<file path="config.mk">
export PLATFORM = asap7
export DESIGN_NAME = mips_instr_loader
export DESIGN_NICKNAME = d
export VERILOG_FILES = /design/src/rtl/mips_instr_loader.sv
export SDC_FILE = /design/constraint.sdc
export NUM_CORES = 1
export LEC_CHECK = 0
export ABC_CLOCK_PERIOD_IN_PS = 290
export BUFFER_PORTS_ARGS = -buffer_cell BUFx2_ASAP7_75t_R
export CORE_MARGIN = 0.5
export CORE_UTILIZATION = 50
export CORNER = BC
export DETAILED_ROUTE_END_ITERATION = 8
export GPL_ROUTABILITY_DRIVEN = 0
export PLACE_DENSITY_LB_ADDON = 0.2
export SETUP_SLACK_MARGIN = 40.0
export SYNTH_ARGS = -nofsm -noshare
export SYNTH_HDL_FRONTEND = slang
export SYNTH_SLANG_ARGS = --single-unit
</file>
<file path="constraint.sdc">
# times in ps, capacitances in fF
create_clock -name clk -period 290 [get_ports clk]
set_input_delay 29 -clock clk [delete_from_list [all_inputs] [get_ports clk]]
set_output_delay 29 -clock clk [all_outputs]
set_load 0.5 [all_outputs]
</file>
<file path="src/rtl/mips_instr_loader.sv">
// Program loader: encodes symbolic MIPS instructions into 32-bit machine words
// and writes them to consecutive instruction-memory addresses with ack back-pressure.
`timescale 1ns/1ps
module mips_instr_loader #(
    parameter int ADDR_W = 8,
    parameter int CNT_W  = 8
) (
    input  logic              clk,
    input  logic              rst_n,
    input  logic              start,
    input  logic [ADDR_W-1:0] base_addr,
    input  logic [CNT_W-1:0]  count,
    input  logic              in_valid,
    output logic              in_ready,
    input  logic [2:0]        in_class,
    input  logic [4:0]        in_rs,
    input  logic [4:0]        in_rt,
    input  logic [4:0]        in_rd,
    input  logic [15:0]       in_imm,
    output logic              mem_we,
    output logic [ADDR_W-1:0] mem_addr,
    output logic [31:0]       mem_wdata,
    input  logic              mem_ack,
    output logic              busy,
    output logic              done,
    output logic [CNT_W-1:0]  written
);

    typedef enum logic [1:0] {
        ST_IDLE   = 2'd0,
        ST_ACCEPT = 2'd1,
        ST_WRITE  = 2'd2,
        ST_DONE   = 2'd3
    } state_e;

    state_e            state_q,     state_d;
    logic [ADDR_W-1:0] cur_addr_q,  cur_addr_d;
    logic [CNT_W-1:0]  target_q,    target_d;
    logic [CNT_W-1:0]  written_q,   written_d;
    logic              mem_we_q,    mem_we_d;
    logic [ADDR_W-1:0] mem_addr_q,  mem_addr_d;
    logic [31:0]       mem_wdata_q, mem_wdata_d;
    logic [CNT_W-1:0]  written_inc_s;

    function automatic logic [31:0] encode(
        input logic [2:0]  cls,
        input logic [4:0]  rs,
        input logic [4:0]  rt,
        input logic [4:0]  rd,
        input logic [15:0] imm
    );
        logic [31:0] word;
        case (cls)
            3'd0:    word = {6'h00, rs, rt, rd, 5'b00000, 6'h20};
            3'd1:    word = {6'h00, rs, rt, rd, 5'b00000, 6'h22};
            3'd2:    word = {6'h00, rs, rt, rd, 5'b00000, 6'h24};
            3'd3:    word = {6'h00, rs, rt, rd, 5'b00000, 6'h25};
            3'd4:    word = {6'h00, rs, rt, rd, 5'b00000, 6'h2A};
            3'd5:    word = {6'h23, rs, rt, imm};
            3'd6:    word = {6'h2B, rs, rt, imm};
            3'd7:    word = {6'h04, rs, rt, imm};
            default: word = 32'h0000_0000;
        endcase
        return word;
    endfunction

    assign written_inc_s = written_q + CNT_W'(1);

    // Next-state and datapath update for the load sequencer
    always_comb begin
        state_d     = state_q;
        cur_addr_d  = cur_addr_q;
        target_d    = target_q;
        written_d   = written_q;
        mem_we_d    = mem_we_q;
        mem_addr_d  = mem_addr_q;
        mem_wdata_d = mem_wdata_q;
        case (state_q)
            ST_IDLE: begin
                if (start) begin
                    cur_addr_d = base_addr;
                    target_d   = count;
                    written_d  = CNT_W'(0);
                    if (count != CNT_W'(0)) begin
                        state_d = ST_ACCEPT;
                    end else begin
                        state_d = ST_DONE;
                    end
                end else begin
                    state_d = ST_IDLE;
                end
            end
            ST_ACCEPT: begin
                if (in_valid) begin
                    mem_wdata_d = encode(in_class, in_rs, in_rt, in_rd, in_imm);
                    mem_addr_d  = cur_addr_q;
                    mem_we_d    = 1'b1;
                    state_d     = ST_WRITE;
                end else begin
                    state_d = ST_ACCEPT;
                end
            end
            ST_WRITE: begin
                // request is held until the memory acknowledges it
                if (mem_ack) begin
                    mem_we_d   = 1'b0;
                    cur_addr_d = cur_addr_q + ADDR_W'(1);
                    written_d  = written_inc_s;
                    if (written_inc_s == target_q) begin
                        state_d = ST_DONE;
                    end else begin
                        state_d = ST_ACCEPT;
                    end
                end else begin
                    state_d = ST_WRITE;
                end
            end
            ST_DONE: begin
                state_d = ST_IDLE;
            end
            default: begin
                state_d  = ST_IDLE;
                mem_we_d = 1'b0;
            end
        endcase
    end

    // State and datapath registers
    always_ff @(posedge clk or negedge rst_n) begin
        if (!rst_n) begin
            state_q     <= ST_IDLE;
            cur_addr_q  <= ADDR_W'(0);
            target_q    <= CNT_W'(0);
            written_q   <= CNT_W'(0);
            mem_we_q    <= 1'b0;
            mem_addr_q  <= ADDR_W'(0);
            mem_wdata_q <= 32'h0000_0000;
        end else begin
            state_q     <= state_d;
            cur_addr_q  <= cur_addr_d;
            target_q    <= target_d;
            written_q   <= written_d;
            mem_we_q    <= mem_we_d;
            mem_addr_q  <= mem_addr_d;
            mem_wdata_q <= mem_wdata_d;
        end
    end

    assign in_ready  = (state_q == ST_ACCEPT);
    assign busy      = (state_q != ST_IDLE);
    assign done      = (state_q == ST_DONE);
    assign mem_we    = mem_we_q;
    assign mem_addr  = mem_addr_q;
    assign mem_wdata = mem_wdata_q;
    assign written   = written_q;

endmodule

</file>
==> results of run 1 <==
[layout make-up]
type / count / area, µm²
clock buffer: 13 / 1.43
clock inverter: 3 / 0.248
fill: 550 / 32.5
inverter: 70 / 3.06
multi-input combinational: 191 / 19.5
sequential: 64 / 24.3
tap: 72 / 2.10
tie: 65 / 2.84
timing repair buffer: 124 / 9.10
[final timing paths]
path | startpoint | endpoint | slack (ps)
min in group asynchronous | rst_n | target_q[3] | 19
worst min register to register | mem_wdata[5] | mem_wdata[5] | 40
worst max register to register | state_q[1] | cur_addr_q[3] | 55
worst min-delay path | in_valid | state_q[0] | 2
worst max-delay path | state_q[1] | cur_addr_q[3] | 55
max in group asynchronous | rst_n | mem_addr[7] | 223
[synthesized netlist by cell type (2+ instances only)]
| cell type | n |
|---|---|
| NOR2x1 | 16 |
| BUFx2 | 15 |
| AO32x1 | 5 |
| OA211x2 | 8 |
| DFFASRHQNx1 | 64 |
| AO21x1 | 43 |
| AND2x2 | 14 |
| INVx1 | 70 |
| OR4x1 | 3 |
| AOI21x1 | 6 |
| XNOR2x2 | 8 |
| AND3x1 | 7 |
| OA21x2 | 20 |
| BUFx3 | 3 |
| NAND2x1 | 18 |
| OAI21x1 | 7 |
| OR3x1 | 7 |
| XNOR2x1 | 2 |
| AND4x1 | 4 |
| OR2x2 | 4 |
| AO22x1 | 9 |
[what timing repair did]
action | in CTS | in global routing
hold buffers | 15 | 0
resized for setup | 0 | 0
endpoints found under the hold margin | 15 | 0
[registers in the layout, indices dropped and copies added, names as in the netlist]
name	flops
mem_wdata	29
cur_addr_q	8
mem_addr	8
target_q	8
written	8
state_q	2
mem_we	1
[critical path: stages (launching register included)]
cell	delay [ps]
DFFASRHQNx1	60
INVx1	22
AND3x1	38
NOR2x1	45
AO21x1	25
AO32x1	21
INVx1	7
[power by group through the flow]
stage / clock, mW / sequential (mW) / combinational (mW)
2_1_floorplan: 0 / 0.632 / 0.556
3_3_place_gp: 0 / 0.649 / 0.718
4_1_cts: 0.251 / 0.642 / 0.732
5_1_grt: 0.261 / 0.652 / 0.767
6_report: 0.248 / 0.641 / 0.729
3_5_place_dp: 0 / 0.653 / 0.725
[per-stage QoR]
step,area [µm²],hold slack (ps),power (mW),instances
4_1_cts,62.5,1.74,1.63,602
6_report,62.5,2.41,1.62,602
3_5_place_dp,59.8,39.4,1.38,571
5_1_grt,62.5,0.325,1.68,602
3_3_place_gp,59.8,38.6,1.37,571
2_1_floorplan,51.0,12.1,1.19,408
[metal layers]
metal / routed length (µm) / global-route usage (%) / vias to the layer above
M7: 0 / 0 / -
M6: 0 / 0 / 0
M5: 31 / 3.49 / 0
M4: 116 / 2.27 / 59
M3: 445 / 19.8 / 252
M2: 342 / 24.5 / 1943
M1: - / - / 1403
[kinds of logic after synthesis]
logic type,after synthesis,share of synthesized area [%]
AO/OA/AOI/OAI,102,21.9
buffers and inverters,88,9.15
AND/OR/NAND/NOR,77,14.4
flip-flops,64,50.3
XOR/XNOR,12,4.08
other,2,0.181
==> out/results.tsv, run 1 <==
metric	value	unit
RSZ-0062 raised after global routing	false	
switching share of power	34.8	%
Area Overhead vs Synth	29.6	%
Worst Setup Slack post-DPL	64.3	ps
clk slew on worst S/H paths	25	ps
Max Cap Viol	0	
Gate Count Post-Synth	345	
Worst Skew	3.75	ps
fin crit share	81.1	%
first-pass GRT wire length	1500	µm
syn avg cell area	0.140	µm²
Iteration-0 DRC Markers	135	
worst slew pin tran	216	ps
Root Buffer	BUFx2	
CP Max Fanout	16	
Post-DP HPWL	680	µm
H-tree Lvls	3	
Post-CTS Setup Inserts	0	
Finish-stage setup viols	0	
setup tns final	0	ps
largest net degree at the start of global routing	65	
Synth cell types	33	
routed wire length	936	µm
routed len/inst	1.55	µm
Ant. Diodes	0	
IO buf count	105	
Clock Path Buffers	2	
Post-synth top flop	DFFASRHQNx1	
synthesized area	48.3	µm²
register share of total power	39.6	%
core area	95.0	µm²
Worst Path Required	323	ps
final core utilization	65.8	%
Starting Density	50.8	%
Rel. slew slack	32.4	%
DR DRC count	0	
Internal Power	1.06	mW
CP Data Arrival Time	268	ps
vias in the first global route	3537	
worst vdd ir	7.53	mV
IO Pins	107	
Leakage Power	29.6	nW
width of the die	10.8	µm
status	finished, final reports clean	
fraction of layout cells with a size suffix above 1	37.5	%
final net count	580	
sequential fraction of the synthesis area	50.3	%
pwr dens	25900	mW/mm²
combinational share of power	45.1	%
Tmin final	235	ps
GRT overflow	0	
final setup margin	54.8	ps
routed vias	3657	
First-pass DRT Iterations	4	
Die ar.	117	µm²
worst-skew pair later-pin latency	45	ps
ys async rst share	100	%
Yosys Warn Count	1	
Synth area leaders	DFFASRHQNx1 (50%), AO21x1 (7.8%), INVx1 (6.3%)	
Num CTS Buffers	9	
critical path launch point type	register	
most frequent cells in the layout	BUFx2 (130), INVx1 (70), DFFASRHQNx1 (64), TIEHIx1 (64), AO21x1 (43)	
biggest area consumer among synthesized cells	DFFASRHQNx1	
# clock sinks	64	
height of the chip	10.8	µm
commonest non-fill, non-tap cell in the layout	BUFx2	
switching power of the nets	0.563	mW
Hold Crit Depth	3	
gr usage total	10.1	%
vias per cell	6.07	
Crit Path Category	register to register	
CP endpoint kind	register	
# rows	36	
HP Class	primary input to register	
CTS tree	done	
Clk pwr share	15.3	%
Detail Route Antenna Nets	0	
Fin. Hold Viols	0	
post-synth top area share	50.3	%
FF-to-FF path depth	6	
#FFs+latches synth	64	
Max Clk Rate	4250	MHz
Final Max Slew Viols	0	
Power figures use the tool's default switching activity.
==> inputs of run 2 (changes only) <==
- ABC_AREA: default -> 1
- ABC_CLOCK_PERIOD_IN_PS: 290 -> 230
- clock period: 290 -> 230 ps (I/O delays scaled with it)
==> run 2 against run 1 <==
Effect of this change:
- sequential share of layout area decreased by 2.4 points
- global-route usage rose by 0.36 points
- critical path depth down 4
- non-clock buffer count grew 42
- power increased by 24%
- clock power rose by 23%
- via count is 6.8% higher
- clock-buffer cell count increased by 2
- sequential cell count unchanged
- worst setup slack worse by 17 ps
- cell area up 6.5%
- die area increased by 1.4%
- highest routed layer unchanged
==> out/results.tsv, run 2 <==
metric	value	unit	change
Crit Path Category	register to primary output		was register to register
largest net degree at the start of global routing	38		was 65
Leakage Power	31.6	nW	was 29.6 nW
Max Cap Viol	0		unchanged
Worst Hold Slack	1.88	ps	was 2.41 ps
Post-DP HPWL	712	µm	was 680 µm
sequential fraction of the synthesis area	49.5	%	was 50.3%
CP Data Arrival Time	169	ps	was 268 ps
Worst Path Required	207	ps	was 323 ps
pwr dens	30200	mW/mm²	was 25900 mW/mm²
top-count cell post-synth	INVx1		unchanged
vias per cell	6.00		was 6.07
Rel. slew slack	58.2	%	was 32.4%
Final Non-Filler Cells	651		was 602
worst slew pin tran	134	ps	was 216 ps
Finish-stage setup viols	0		unchanged
routed wire length	981	µm	was 936 µm
placed insts	579		was 571
final net count	629		was 580
fin crit share	83.6	%	
# clock sinks	64		unchanged
Largest register FFs	29		unchanged
biggest area consumer among synthesized cells	DFFASRHQNx1		unchanged
status	finished, final reports clean		unchanged
Max Clk Rate	5200	MHz	
height of the chip	10.9	µm	was 10.8 µm
setup tns final	0	ps	unchanged
Starting Density	51.3	%	was 50.8%
clk slew on worst S/H paths	22	ps	was 25 ps
Post-synth top flop	DFFASRHQNx1		unchanged
CP Max Fanout	12		was 16
post-synth top area share	49.5	%	was 50.3%
Gate Count Post-Synth	351		was 345
syn avg cell area	0.140	µm²	about the same
CP endpoint kind	primary output		was register
Worst Setup Slack post-DPL	32.9	ps	was 64.3 ps
DR DRC count	0		unchanged
#FFs+latches synth	64		unchanged
Ant. Diodes	0		unchanged
gr usage total	10.5	%	was 10.1%
Pwr Total	2.01	mW	was 1.62 mW
CTS tree	done		unchanged
Num CTS Buffers	9		unchanged
Fin. Hold Viols	0		unchanged
IO Pins	107		unchanged
routed vias	3904		was 3657
ys async rst share	100	%	unchanged
first-pass GRT wire length	1640	µm	was 1500 µm
H-tree Lvls	3		unchanged
Die ar.	119	µm²	was 117 µm²
worst vdd ir	9.60	mV	was 7.53 mV
Yosys Warn Count	1		unchanged
Synth area leaders	DFFASRHQNx1 (49%), AO21x1 (9.6%), INVx1 (6.2%)		was DFFASRHQNx1 (50%), AO21x1 (7.8%), INVx1 (6.3%)
Area Overhead vs Synth	35.9	%	was 29.6%
Synth cell types	36		was 33
critical path launch point type	register		unchanged
GRT overflow	0		unchanged
synthesized area	49.0	µm²	was 48.3 µm²
First-pass DRT Iterations	4		unchanged
core area	95.5	µm²	was 95.0 µm²
Iteration-0 DRC Markers	135		unchanged
Final Max Slew Viols	0		unchanged
Fill cells	513		was 550
RSZ-0062 raised after global routing	true		was false
worst-skew pair later-pin latency	45	ps	about the same
HP Class	primary input to register		unchanged
vias in the first global route	3819		was 3537
Clock Path Buffers	2		unchanged
IO buf count	105		unchanged
commonest non-fill, non-tap cell in the layout	BUFx2		unchanged
final setup margin	37.6	ps	was 54.8 ps
commonest cells in the netlist	INVx1 (70), DFFASRHQNx1 (64), AO21x1 (54)		was INVx1 (70), DFFASRHQNx1 (64), AO21x1 (43)
# rows	36		unchanged
width of the die	10.9	µm	was 10.8 µm
Worst Skew	3.61	ps	was 3.75 ps
fraction of layout cells with a size suffix above 1	37.7	%	was 37.5%
Detail Route Antenna Nets	0		unchanged
routed len/inst	1.51	µm	was 1.55 µm
Tmin final	192	ps	
Root Buffer	BUFx2		unchanged
most frequent cells in the layout	BUFx2 (164), INVx1 (70), DFFASRHQNx1 (64), TIEHIx1 (64), AO21x1 (54)		was BUFx2 (130), INVx1 (70), DFFASRHQNx1 (64), TIEHIx1 (64), AO21x1 (43)
==> run 2: cell types whose count changed in the layout (fill, tap and decap cells not counted), sizes merged, moves of 7 or more <==
cell and change:
AND3 +20, AND2 -11, OA211 -7, AO21 +10, OR3 -8, NOR2 +11
XNOR2 -9, BUF +44
==> run 2: what timing repair did <==
action                     in CTS  in global routing
pin swaps                       0                  1
setup buffers                   4                  5
hold endpoints to repair       38                 10
gates resized for setup         3                  4
setup endpoints to repair      34                 10
hold buffers                   36                 11
==> run 2: cell families after synthesis <==
| group | after synthesis | synth area share (%) |
|---|---|---|
| AO/OA/AOI/OAI | 102 | 21.4 |
| XOR/XNOR | 8 | 2.68 |
| buffers and inverters | 91 | 9.84 |
| flip-flops | 64 | 49.5 |
| other | 2 | 0.178 |
| AND/OR/NAND/NOR | 84 | 16.4 |
==> run 2: worst max-delay path: stages (launching register included) <==
cell	delay [ps]
DFFASRHQNx1	59
NOR2x1	39
BUFx2	25
==> run 2: power breakdown <==
| part | leakage (nW) | internal, mW | switching [mW] |
|---|---|---|---|
| Combinational | 23.1 | 0.494 | 0.450 |
| Clock | 1.26 | 0.158 | 0.146 |
| Sequential | 7.23 | 0.655 | 0.107 |
==> run 2: per-stage QoR <==
stage | utilization, % | area (µm²)
2_1_floorplan | - | 51.8
3_3_place_gp | 63.4 | 60.5
3_5_place_dp | 63.4 | 60.5
4_1_cts | 68.3 | 65.2
5_1_grt | 69.7 | 66.6
6_report | 69.7 | 66.6
==> run 2: path summary, 6_finish.rpt <==
path | to | slack, ps | startpoint | cells past startpoint
min reg2reg | cur_addr_q[4] | 40 | cur_addr_q[4] | 1
min in group asynchronous | cur_addr_q[4] | 9 | rst_n | 2
max | in_ready | 38 | state_q[0] | 2
min | target_q[3] | 2 | count[3] | 3
max in group asynchronous | mem_wdata[24] | 161 | rst_n | 3
max reg2reg | cur_addr_q[1] | 38 | state_q[1] | 6
==> run 2: cell type report <==
class	instances	area, µm²	share of cell area [%]
Inverter	74	3.34	5.01
Timing Repair Buffer	166	12.5	18.8
Multi-Input combinational cell	194	19.9	29.9
Clock buffer	15	1.57	2.36
Tie cell	65	2.84	4.27
Tap cell	72	2.10	3.15
Clock inverter	1	0.0729	0.109
Sequential cell	64	24.3	36.4
==> run 2: metal layers <==
metal | GRT usage, % | routed length [µm] | vias to the layer above
M1 | - | - | 1507
M2 | 22.2 | 344 | 2081
M3 | 22.2 | 505 | 250
M4 | 2.95 | 87 | 66
M5 | 3.88 | 43 | 0
M6 | 0 | 0 | 0
M7 | 0 | 0 | -
==> inputs of run 3 (changes only) <==
- ABC_CLOCK_PERIOD_IN_PS: 230 -> 180
- clock period: 230 -> 180 ps (I/O delays scaled with it)
==> run 3 against run 2 <==
Effect of this change:
- the run now ends with negative setup slack unresolved
- critical path type is now register to register
- global-route usage is 1.3 points higher
- cell area is 13% higher
- utilization is 9.2 points higher
- via count is 11% higher
- register-to-register slack worse by 45 ps
- worst setup slack worse by 45 ps
- clock skew is 0.84 ps higher
- critical endpoint is now state_q[1]
- clock power is 27% higher
- critical path depth is 7 higher
==> out/results.tsv, run 3 (same netlist as run 2, synthesis figures left out) <==
metric	value	unit	change
status	finished with violations		was finished, final reports clean
failing checks	negative setup slack		
Worst setup endpoint	state_q[1]		was in_ready
Leakage Power	41.8	nW	was 31.6 nW
clk slew on worst S/H paths	26	ps	was 22 ps
Critical-path top delay cell	DFFASRHQNx1		unchanged
placed insts	594		was 579
Critical R2R Capture	state_q[1]		was cur_addr_q[1]
routed vias	4319		was 3904
M3 routed WL	593	µm	was 505 µm
gr usage total	11.8	%	was 10.5%
vias in the first global route	4139		was 3819
fraction of layout cells with a size suffix above 1	48.6	%	was 37.7%
Final Max Slew Viols	0		unchanged
Fin. Hold Viols	0		unchanged
Iteration-0 DRC Markers	77		was 135
Worst Skew	4.45	ps	was 3.61 ps
Fill cells	452		was 513
vias per cell	6.05		was 6.00
# clock sinks	64		unchanged
Pwr Total	3.03	mW	was 2.01 mW
Crit. Startpoint	written[3]		was state_q[0]
HP Class	primary input to register		unchanged
final net count	692		was 629
GRT overflow	0		unchanged
commonest non-fill, non-tap cell in the layout	BUFx2		unchanged
IO Pins	107		unchanged
Root Buffer	BUFx2		unchanged
area occupied by multi-input gates	21.0	µm²	was 19.9 µm²
Finish-stage setup viols	1		was 0
height of the chip	10.9	µm	unchanged
CTS tree	done		unchanged
FF-to-FF path depth	9		was 6
dpl cell area	62.2	µm²	was 60.5 µm²
critical path launch point type	register		unchanged
fin crit share	104	%	
Max Cap Viol	0		unchanged
Largest register FFs	29		unchanged
Max Clk Rate	5320	MHz	
most frequent cells in the layout	BUFx2 (166), DFFASRHQNx1 (64), TIEHIx1 (64), INVx1 (60), AO21x1 (54)		was BUFx2 (164), INVx1 (70), DFFASRHQNx1 (64), TIEHIx1 (64), AO21x1 (54)
Num CTS Buffers	9		unchanged
Worst Path Required	212	ps	was 207 ps
R2R Setup Slk	-8	ps	was 38 ps
CP Data Arrival Time	219	ps	was 169 ps
routed wire length	1150	µm	was 981 µm
Starting Density	51.3	%	unchanged
IO buf count	105		unchanged
combinational share of power	55.1	%	was 47.0%
routed len/inst	1.61	µm	was 1.51 µm
# rows	36		unchanged
worst path cell trace	NOR2x1 -> NAND2x2 -> OAI21x1 -> NAND2x1 -> XOR2x2 -> NAND2x1 -> NOR2x1 -> AOI21x1 -> OAI21x1		was NOR2x1 -> BUFx2
Crit path depth	9		was 2
DR DRC count	0		unchanged
RSZ-0062 raised after global routing	true		unchanged
H-tree Lvls	3		unchanged
worst slew pin tran	101	ps	was 134 ps
pwr dens	40100	mW/mm²	was 30200 mW/mm²
Hold Crit Depth	4		was 3
Rel. slew slack	68.4	%	was 58.2%
Detail Route Antenna Nets	0		unchanged
worst vdd ir	11.4	mV	was 9.60 mV
HP Start	in_rt[2]		was count[3]
Register Area	24.3	µm²	unchanged
Internal Power	1.96	mW	was 1.31 mW
CP endpoint kind	register		was primary output
Die ar.	119	µm²	unchanged
Final Non-Filler Cells	714		was 651
Crit Path Category	register to register		was register to primary output
register share of total power	32.2	%	was 37.9%
CP Max Fanout	4		was 12
M2 WL	393	µm	was 344 µm
First-pass DRT Iterations	3		was 4
Clk pwr share	12.7	%	was 15.1%
Clock Path Buffers	2		unchanged
M4 Routed Length	122	µm	was 87 µm
Area Overhead vs Synth	53.8	%	was 35.9%
worst-skew pair later-pin latency	46	ps	was 45 ps
switching share of power	35.3	%	was 35.0%
CP peak stage delay	49	ps	was 59 ps
CP Buf/Inv Count	0		was 1
core area	95.5	µm²	unchanged
worst r2r src	written[3]		was state_q[1]
Ant. Diodes	0		unchanged
final setup margin	-7.80	ps	was 37.6 ps
first-pass GRT wire length	1840	µm	was 1640 µm
post-route cell area	75.4	µm²	was 66.6 µm²
setup tns final	-7.80	ps	was 0 ps
Post-DP HPWL	753	µm	was 712 µm
largest net degree at the start of global routing	45		was 38
width of the die	10.9	µm	unchanged
switching power of the nets	1.07	mW	was 0.703 mW
Tmin final	188	ps	
cell family with most CP delay	simple AND/OR/NAND/NOR gates		was flip-flops
run 3: how the worst min path moves through the flow:
| stage | endpoint | slack (ps) |
|---|---|---|
| global route | mem_wdata[25] | 0.6 |
| global placement | target_q[2] | 33 |
| CTS | cur_addr_q[2] | 0.8 |
| finish | mem_wdata[18] | 3 |
| floorplan | cur_addr_q[0] | 1 |
| detailed placement | target_q[2] | 33 |
run 3: layer usage:
metal  vias up  track usage, %  part of all wire [%]
M7           -               0                     0
M6           0               0                     0
M5           0            3.75                   3.4
M4          70            3.05                    11
M3         322            24.0                    52
M2        2293            26.8                    34
M1        1634               -                     -
run 3: cell type report:
type	count	share of cell area [%]
Clock buffer	13	1.82
Timing Repair Buffer	227	26.3
Inverter	74	4.74
Clock inverter	3	0.348
Tie cell	65	3.77
Timing Repair inverter	2	0.290
Tap cell	72	2.78
Multi-Input combinational cell	194	27.8
Sequential cell	64	32.2
run 3: worst register-to-register path, stage delays in order, from the launching register on:
cell,delay (ps)
DFFASRHQNx1,49
NOR2x1,20
NAND2x2,21
OAI21x1,12
NAND2x1,10
XOR2x2,25
NAND2x1,7
NOR2x1,10
AOI21x1,10
OAI21x1,10
run 3: repair_timing:
action,CTS,global route
hold endpoints to repair,108,5
gates resized for setup,65,23
hold buffers,57,5
pin swaps,26,17
endpoints found under the setup margin,75,80
cloned,7,1
setup buffers,25,9
run 3: per-stage QoR:
stage | util (%) | hold slack, ps | worst slack [ps]
4_1_cts | 76.9 | 0.849 | 0.381
3_3_place_gp | 65.1 | 32.8 | 4.28
6_report | 79.0 | 3.15 | -7.80
3_5_place_dp | 65.1 | 33.3 | 1.05
2_1_floorplan | - | 1.10 | -7.36
5_1_grt | 79.0 | 0.592 | -12.8
run 3: power groups by stage:
stage	clock network (mW)	logic, mW	registers, mW
6_report	0.386	1.67	0.974
5_1_grt	0.404	1.73	0.987
4_1_cts	0.390	1.55	0.977
3_5_place_dp	0	1.21	0.995
3_3_place_gp	0	1.20	0.990
2_1_floorplan	0	0.919	0.983
